--- src/rtl/rr_din_arbiter.sv ---
// Round-robin arbiter that locks one requester per burst onto a shared dout path.
// Grant follows req by one edge; beats forward combinationally; dout_ready=0 holds the burst in place.
module rr_din_arbiter #(
    parameter int NUM_REQ    = 4,
    parameter int DATA_WIDTH = 8,
    parameter int MAX_BURST  = 16
) (
    input  logic                          clk,
    input  logic                          rst,
    input  logic [NUM_REQ-1:0]            req,
    input  logic [NUM_REQ*DATA_WIDTH-1:0] req_data,
    input  logic [NUM_REQ-1:0]            req_last,
    output logic [NUM_REQ-1:0]            grant,
    output logic [2:0]                    owner_id,
    output logic                          busy,
    output logic [DATA_WIDTH-1:0]         dout,
    output logic                          dout_valid,
    input  logic                          dout_ready
);

    typedef enum logic {IDLE, BUSY} state_t;

    state_t               state, state_nxt;
    logic [2:0]           rr_ptr;
    logic [7:0]           beat_cnt;
    logic                 found;
    logic [2:0]           win_id;
    logic [NUM_REQ-1:0]   win_oh;
    logic                 own_req, own_last, accept, release_now;
    logic [2:0]           ptr_nxt;

    // Two passes give the wrap-around search: indices >= rr_ptr first, then from 0.
    always_comb begin
        found  = 1'b0;
        win_id = '0;
        win_oh = '0;
        for (int i = 0; i < NUM_REQ; i++) begin
            if (!found && req[i] && (i >= int'(rr_ptr))) begin
                found     = 1'b1;
                win_id    = 3'(i);
                win_oh    = '0;
                win_oh[i] = 1'b1;
            end
        end
        for (int i = 0; i < NUM_REQ; i++) begin
            if (!found && req[i]) begin
                found     = 1'b1;
                win_id    = 3'(i);
                win_oh    = '0;
                win_oh[i] = 1'b1;
            end
        end
    end

    assign own_req     = |(req & grant);
    assign own_last    = |(req_last & grant);
    assign accept      = (state == BUSY) && own_req && dout_ready;
    assign release_now = accept && (own_last || (beat_cnt + 8'd1 == 8'(MAX_BURST)));
    assign ptr_nxt     = (int'(owner_id) == NUM_REQ - 1) ? 3'd0 : owner_id + 3'd1;
    assign busy        = (state == BUSY);

    always_ff @(posedge clk or posedge rst) begin
        if (rst) state <= IDLE;
        else     state <= state_nxt;
    end

    always_comb begin
        state_nxt = state;
        case (state)
            IDLE:    if (found)       state_nxt = BUSY;
            BUSY:    if (release_now) state_nxt = IDLE;
            default:                  state_nxt = IDLE;
        endcase
    end

    always_comb begin
        dout_valid = (state == BUSY) && own_req;
        dout       = '0;
        if (dout_valid) begin
            for (int i = 0; i < NUM_REQ; i++) begin
                if (grant[i]) dout = req_data[i*DATA_WIDTH +: DATA_WIDTH];
            end
        end
    end

    always_ff @(posedge clk or posedge rst) begin
        if (rst) begin
            grant    <= '0;
            owner_id <= '0;
            rr_ptr   <= '0;
            beat_cnt <= '0;
        end else begin
            if (state == IDLE && found) begin
                grant    <= win_oh;
                owner_id <= win_id;
                beat_cnt <= '0;
            end
            if (accept && beat_cnt != 8'(MAX_BURST)) beat_cnt <= beat_cnt + 8'd1;
            if (release_now) begin
                grant  <= '0;
                rr_ptr <= ptr_nxt;
            end
        end
    end

endmodule

--- config.mk ---
export PLATFORM = asap7
export DESIGN_NAME = rr_din_arbiter
export DESIGN_NICKNAME = d
export VERILOG_FILES = /design/src/rtl/rr_din_arbiter.sv
export SDC_FILE = /design/constraint.sdc
export NUM_CORES = 1
export LEC_CHECK = 0
export ABC_AREA = 0
export BUFFER_PORTS_ARGS = -buffer_cell BUFx2_ASAP7_75t_R
export CORE_MARGIN = 3
export CORE_UTILIZATION = 35
export CORNER = BC
export DETAILED_ROUTE_END_ITERATION = 8
export PLACE_DENSITY_LB_ADDON = 0.05
export SLEW_MARGIN = 20
export SYNTH_ARGS = -nofsm -noshare
export SYNTH_HDL_FRONTEND = slang
export SYNTH_SLANG_ARGS = --single-unit
--- constraint.sdc ---
# times in ps, capacitances in fF
create_clock -name clk -period 491 [get_ports clk]
set_input_delay 73.65 -clock clk [delete_from_list [all_inputs] [get_ports clk]]
set_output_delay 73.65 -clock clk [all_outputs]
set_load 2 [all_outputs]
==> run metrics, run 1 <==
M2 Use GR 6.423%; DRC viols 0; M4 wire len roughly 66 um; Port Buffers 58; WHS Endpoint rr_ptr[1]$_DFFE_PP0P_; Critical Path Sink Type primary output; via count approximately 1900; Synth warnings 1; max incr delay on CP roughly 60 ps; Max H-tree Level 1; drt first pass iters 4; min-delay src rr_ptr[1]$_DFFE_PP0P_; Slew Limit Fails 0; DP HPWL ~550 um; first-pass GRT wire length 942 um; clk sinks 17; number of global-route vias before repair 1770; CP Launch Type flip-flop; global route overflow 0; # diodes 0; Hold Crit Class flip-flop to flip-flop; post-synth top area share 30.67%; root buffer cell BUFx2; RR Startpoint grant[2]$_DFFE_PP0P_; Post-CTS Setup Inserts 0; routed wl M3 between 200 and 300 um; final setup vio count 0; Mapped Area 21.01 sq um; Seq/Total Area, Yosys between 30% and 40%; Core Region 56.29 sq um; CP required roughly 420 ps; Fin. Hold Viols 0; most common flop cell mapped by yosys DFFASRHQNx1; VDD IR-drop max approximately 0.0027 V; fmax approximately 3200 MHz; worst skew pair latency between 30 and 40 ps; Worst Reg-to-Reg Cells 6; Levels on crit path 6; routed len/inst 2.303 um; die area 189.0 sq um; fin crit period between 300 and 400 ps; num rows 27; TritonCTS Buffers 3; r2r setup slk 260 ps; Post-CTS Resized 0; crit path from grant[2]$_DFFE_PP0P_; power consumption around 0.00037 W; routed wire length 654 um; Worst slew margin 65.56%; # IOs 60; worst endpoint data arrival time between 200 and 250 ps; Post-Synthesis Cells ~160; RSZ-0062 raised after global routing no; Power per Cell Area 13690 nW/um^2; setup_tns 0 ps; ANT nets after route 0; cell-by-cell trace of the critical path INVx1, AO22x1, OAI21x1, INVx3, OA21x2, BUFx2; die height 13.75 um; Reg clk slew, reported paths 25 ps; Distinct cells, synth 35; period utilization between 60% and 70%; CTS max path bufs 2; cell family with most CP delay buffers and inverters; # fillers 309; critical path buffer and inverter count 3; All-Layer GR Usage 3.943%; Synth area leader DFFASRHQNx1; #FFs+latches synth 17; Least-Margin Pin Slew between 100 and 150 ps; CP max-delay cell DFFASRHQNx1; GP Congestion 0.5481; Crit Path Class flip-flop to primary output; DRT iter0 DRCs 94; share of post-route cells with drive strength above 1 a little over half; Post-Route Skew 3.847 ps; Max-cap violations 0; status finished, final reports clean; busiest grt layer M3; cell with the most instances after synthesis DFFASRHQNx1; largest net degree at the start of global routing 22; post-DR vias/cell 6.824; M3 GRT Util around 7.2%; top cells by area, synth DFFASRHQNx1, AO221x1, AND2x2; mean area per synthesized cell approximately 0.13 sq um; reg2reg end grant[0]$_DFFE_PP0P_; Initial Util 37.32%; ys async rst share 100.0%; Die X-Extent 13.75 um; TritonCTS clock tree done; WL M2 190 um; P&R area growth vs syn 29.56%; GRT M4 Usage 2.204%; top cells by count, synth DFFASRHQNx1, AND2x2, INVx1; leakage power approximately 14 nW; hold depth 1; hold_buf cts 0; nets 274; Worst Path Max Fanout 21
==> sequential cells by signal, summed over array words and instances, names as in the netlist <==
name	cells
beat_cnt	8
busy	1
grant	4
owner_id	2
rr_ptr	2
==> layout make-up <==
type	instances	area, sq um	share of cell area [%]
repair buffers	58	4.228	15.53
well taps	54	1.575	5.785
tie cells	18	0.7873	2.892
flip-flops and latches	17	6.444	23.67
clock buffers	4	0.4520	1.660
inverters	19	0.9040	3.321
multi-input cells	114	12.83	47.13
==> layout by cell type, fill, tap and decap left out, types with 2 or more instances in the layout <==
cell type    count
BUFx2           61
DFFASRHQNx1     17
TIEHIx1         17
AND2x2          16
INVx1           15
AO221x1         13
OA21x2          12
AO21x1          11
OA211x2         10
AND4x1           7
NAND2x1          7
OAI21x1          6
NOR2x1           5
OR2x2            5
AOI21x1          4
INVx2            3
AO22x1           3
OR3x2            2
==> worst max-delay path by stage <==
stage | to | slack (ps)
3_3_place_gp | dout[0] | 225
2_1_floorplan | dout[0] | 260
4_1_cts | dout[6] | 180
3_5_place_dp | dout[6] | 221
6_report | dout[7] | 178
5_1_grt | dout[1] | 168
==> cells by family (layout without fill, tap and decap cells) <==
logic type	Yosys count	count (layout)	share of synthesized area [%]
AOI/OAI and AO/OA	64	64	36.64
xor gates and xnor gates	1	1	0.7634
buffers and inverters	26	81	7.842
DFF	17	17	30.67
other	2	18	0.4164
and+or+nand+nor	49	49	23.66
==> per-stage QoR <==
step	worst slack [ps]	hold WS [ps]	cells	util [%]	instance area, sq um
floorplan	259.8	47.02	175	-	21.71
global placement	225.3	51.64	280	47.55	26.77
detailed placement	220.6	52.80	280	47.55	26.77
CTS	180.4	53.24	284	48.36	27.22
global route	168.1	54.84	284	48.36	27.22
finish	178.0	53.53	284	48.36	27.22
==> where the power goes <==
part / internal (W) / total, W / switching [W] / leakage (nW)
logic: 0.000122 / 0.000238 / 0.000116 / 11.6
registers: 0.0000672 / 0.0000955 / 0.0000283 / 1.86
clock network: 0.0000220 / 0.0000396 / 0.0000176 / 0.359
total: 0.000211 / 0.000373 / 0.000161 / 13.8
==> metal layers <==
metal | share of wire (%) | vias up
M4 | 10 | 67
M7 | 0 | -
M6 | 0 | 2
M2 | 29 | 1021
M3 | 44 | 138
M5 | 17 | 2
M1 | - | 708
Power figures use the tool's default switching activity.
==> inputs of run 2 (changes only) <==
Clock period 491 ps to 261 ps, I/O delays scaled along.
==> run 2 against run 1 <==
- die area is the same
- combinational power grew 96%
- final area grew 0.70%
- wire length grew 0.31%
- flip-flop and latch count is the same
- core utilization grew 0.34 points
- via count shrank 3.5%
- sequential power grew 78%
- clock skew shrank 1.3 ps
- sequential share of layout area shrank 0.16 points
- worst setup slack lost 160 ps
- count of clock-buffer cells in the layout is the same
- critical endpoint is now dout[1]
==> run metrics, run 2 (same netlist as run 1, synthesis figures left out) <==
worst skew pair latency 34 ps (about the same); routed len/inst 2.278 um (-1.1%); reg2reg end beat_cnt[7]$_DFFE_PP0P_; P&R area growth vs syn 30.46%; Post-Route Skew 2.546 ps (-1.301 ps); worst endpoint data arrival time 202 ps (-37 ps); global route overflow 0 (unchanged); most common cell after layout, fill and taps aside BUFx2; placement-stage cell area 27.03 sq um (+0.98%); clock power share 7.8% (-2.8 points); commonest non-fill, non-tap cells in the layout BUFx2, DFFASRHQNx1, TIEHIx1, AND2x2, INVx1; Worst slew margin 65.88% (+0.32 points); clk sinks 17 (unchanged); sequential share of power 24.6% (-1.0 points); CP required 222 ps (-196 ps); r2r setup slk 61 ps (-199 ps); setup_tns 0 ps (unchanged); Slew Limit Fails 0 (unchanged); CP Launch Type flip-flop; max FFs per register 8 (unchanged); fin crit period around 240 ps; status finished, final reports clean; P_sw 0.0003046 W (+89%); TritonCTS clock tree done; Largest regs beat_cnt (8), grant (4); Reg clk slew, reported paths 24 ps (about the same); first-pass GRT wire length 987 um (+4.8%); GP Congestion 0.5504 (+0.42%); DP HPWL 558.5 um (+1.2%); share of post-route cells with drive strength above 1 52.99% (+0.82 points); # fillers 294 (-4.9%); cell-internal power 0.0003862 W (+83%); Power per Cell Area 25200 nW/um^2 (+84%); Crit Path Class flip-flop to primary output; Die X-Extent 13.75 um (unchanged); num rows 27 (unchanged); via count 1871 (-3.5%); DRC viols 0 (unchanged); Finished Cell Area 27.41 sq um (+0.70%); largest net degree at the start of global routing 22 (unchanged); power consumption 0.0006908 W (+85%); ANT nets after route 0 (unchanged); die height 13.75 um (unchanged); root buffer cell BUFx2; DRT iter0 DRCs 82 (-13%); VDD IR-drop max 0.005995 V (+130%); nets 278 (+1.5%); drt first pass iters 4 (unchanged); Least-Margin Pin Slew 109.2 ps (-1.035 ps); post-DR vias/cell 6.497 (-4.8%); Max H-tree Level 1 (unchanged); hold_buf cts 0 (unchanged); period utilization just over 90%; final setup vio count 0 (unchanged); Max-cap violations 0 (unchanged); Post-CTS Setup Inserts 0 (unchanged); All-Layer GR Usage 4.095% (+0.15 points); Fin. Hold Viols 0 (unchanged); Core Region 56.29 sq um (unchanged); RR Startpoint beat_cnt[1]$_DFFE_PP0P_; Hold Crit Class primary input to asynchronous set/reset pin; RSZ-0062 raised after global routing no; # IOs 60 (unchanged); number of global-route vias before repair 1825 (+3.1%); Sw Share 44.10% (+0.81 points); final hold slack 27.12 ps (-26.42 ps); TritonCTS Buffers 3 (unchanged); # diodes 0 (unchanged); Initial Util 37.32% (unchanged); Worst Reg-to-Reg Cells 5 (-1); Critical Path Sink Type primary output; die area 189.0 sq um (unchanged); routed wire length 656 um (+0.31%); leakage power 13.99 nW (+1.4%); combinational share of power 67.6% (+3.8 points); Post-CTS Resized 0 (unchanged); CTS max path bufs 2 (unchanged); fmax roughly 4100 MHz; Worst Path Max Fanout 21 (unchanged); Biggest register beat_cnt; Port Buffers 58 (unchanged)
[run 2: changes by cell type in the layout (fill, tap and decap cells not counted), sizes merged]
cell,before,now
BUF,62,66
[run 2: worst max path at each step]
stage / start / endpoint / cells after the start
final: grant[3]$_DFFE_PP0P_ / dout[1] / 6
after global routing: busy$_DFF_PP0_ / dout[5] / 5
after CTS: grant[2]$_DFFE_PP0P_ / dout[5] / 6
after detailed placement: grant[2]$_DFFE_PP0P_ / dout[5] / 6
after global placement: grant[2]$_DFFE_PP0P_ / dout[5] / 6
after floorplan: grant[2]$_DFFE_PP0P_ / dout[0] / 5
[run 2: worst max-delay path, stage by stage (launching register included)]
cell and delay, ps:
DFFASRHQNx1 48, INVx2 19, AO22x2 21, OAI21x1 13, INVx3 26, OA21x2 21
BUFx2 15
[run 2: per-stage QoR]
stage,util (%),worst slack [ps],cells
2_1_floorplan,-,65.68,175
3_3_place_gp,48.02,48.33,283
3_5_place_dp,48.02,47.12,283
4_1_cts,48.54,6.786,287
5_1_grt,48.69,11.64,288
6_report,48.69,19.77,288
[run 2: power by group through the flow]
stage / combinational [W] / clock (W) / sequential (W)
global route: 0.000489 / 0.0000579 / 0.000174
CTS: 0.000465 / 0.0000548 / 0.000174
floorplan: 0.000387 / 0 / 0.000170
global placement: 0.000463 / 0 / 0.000176
finish: 0.000467 / 0.0000540 / 0.000170
detailed placement: 0.000464 / 0 / 0.000176
[run 2: per-layer routing]
metal  track usage, %  wire, um  vias to the layer above
M7                  0         0                        -
M6                  0         0                        0
M5              3.975       113                        0
M4              2.410        63                       71
M3              7.504       287                      104
M2              6.490       192                      980
M1                  -         -                      716
[run 2: final cells by class]
class	count	area, sq um	area share [%]
multi-input combinational	114	12.83	46.81
sequential	17	6.444	23.51
timing repair buffer	62	4.578	16.70
tap	54	1.575	5.745
inverter	19	0.9040	3.298
tie	18	0.7873	2.872
clock buffer	4	0.2916	1.064
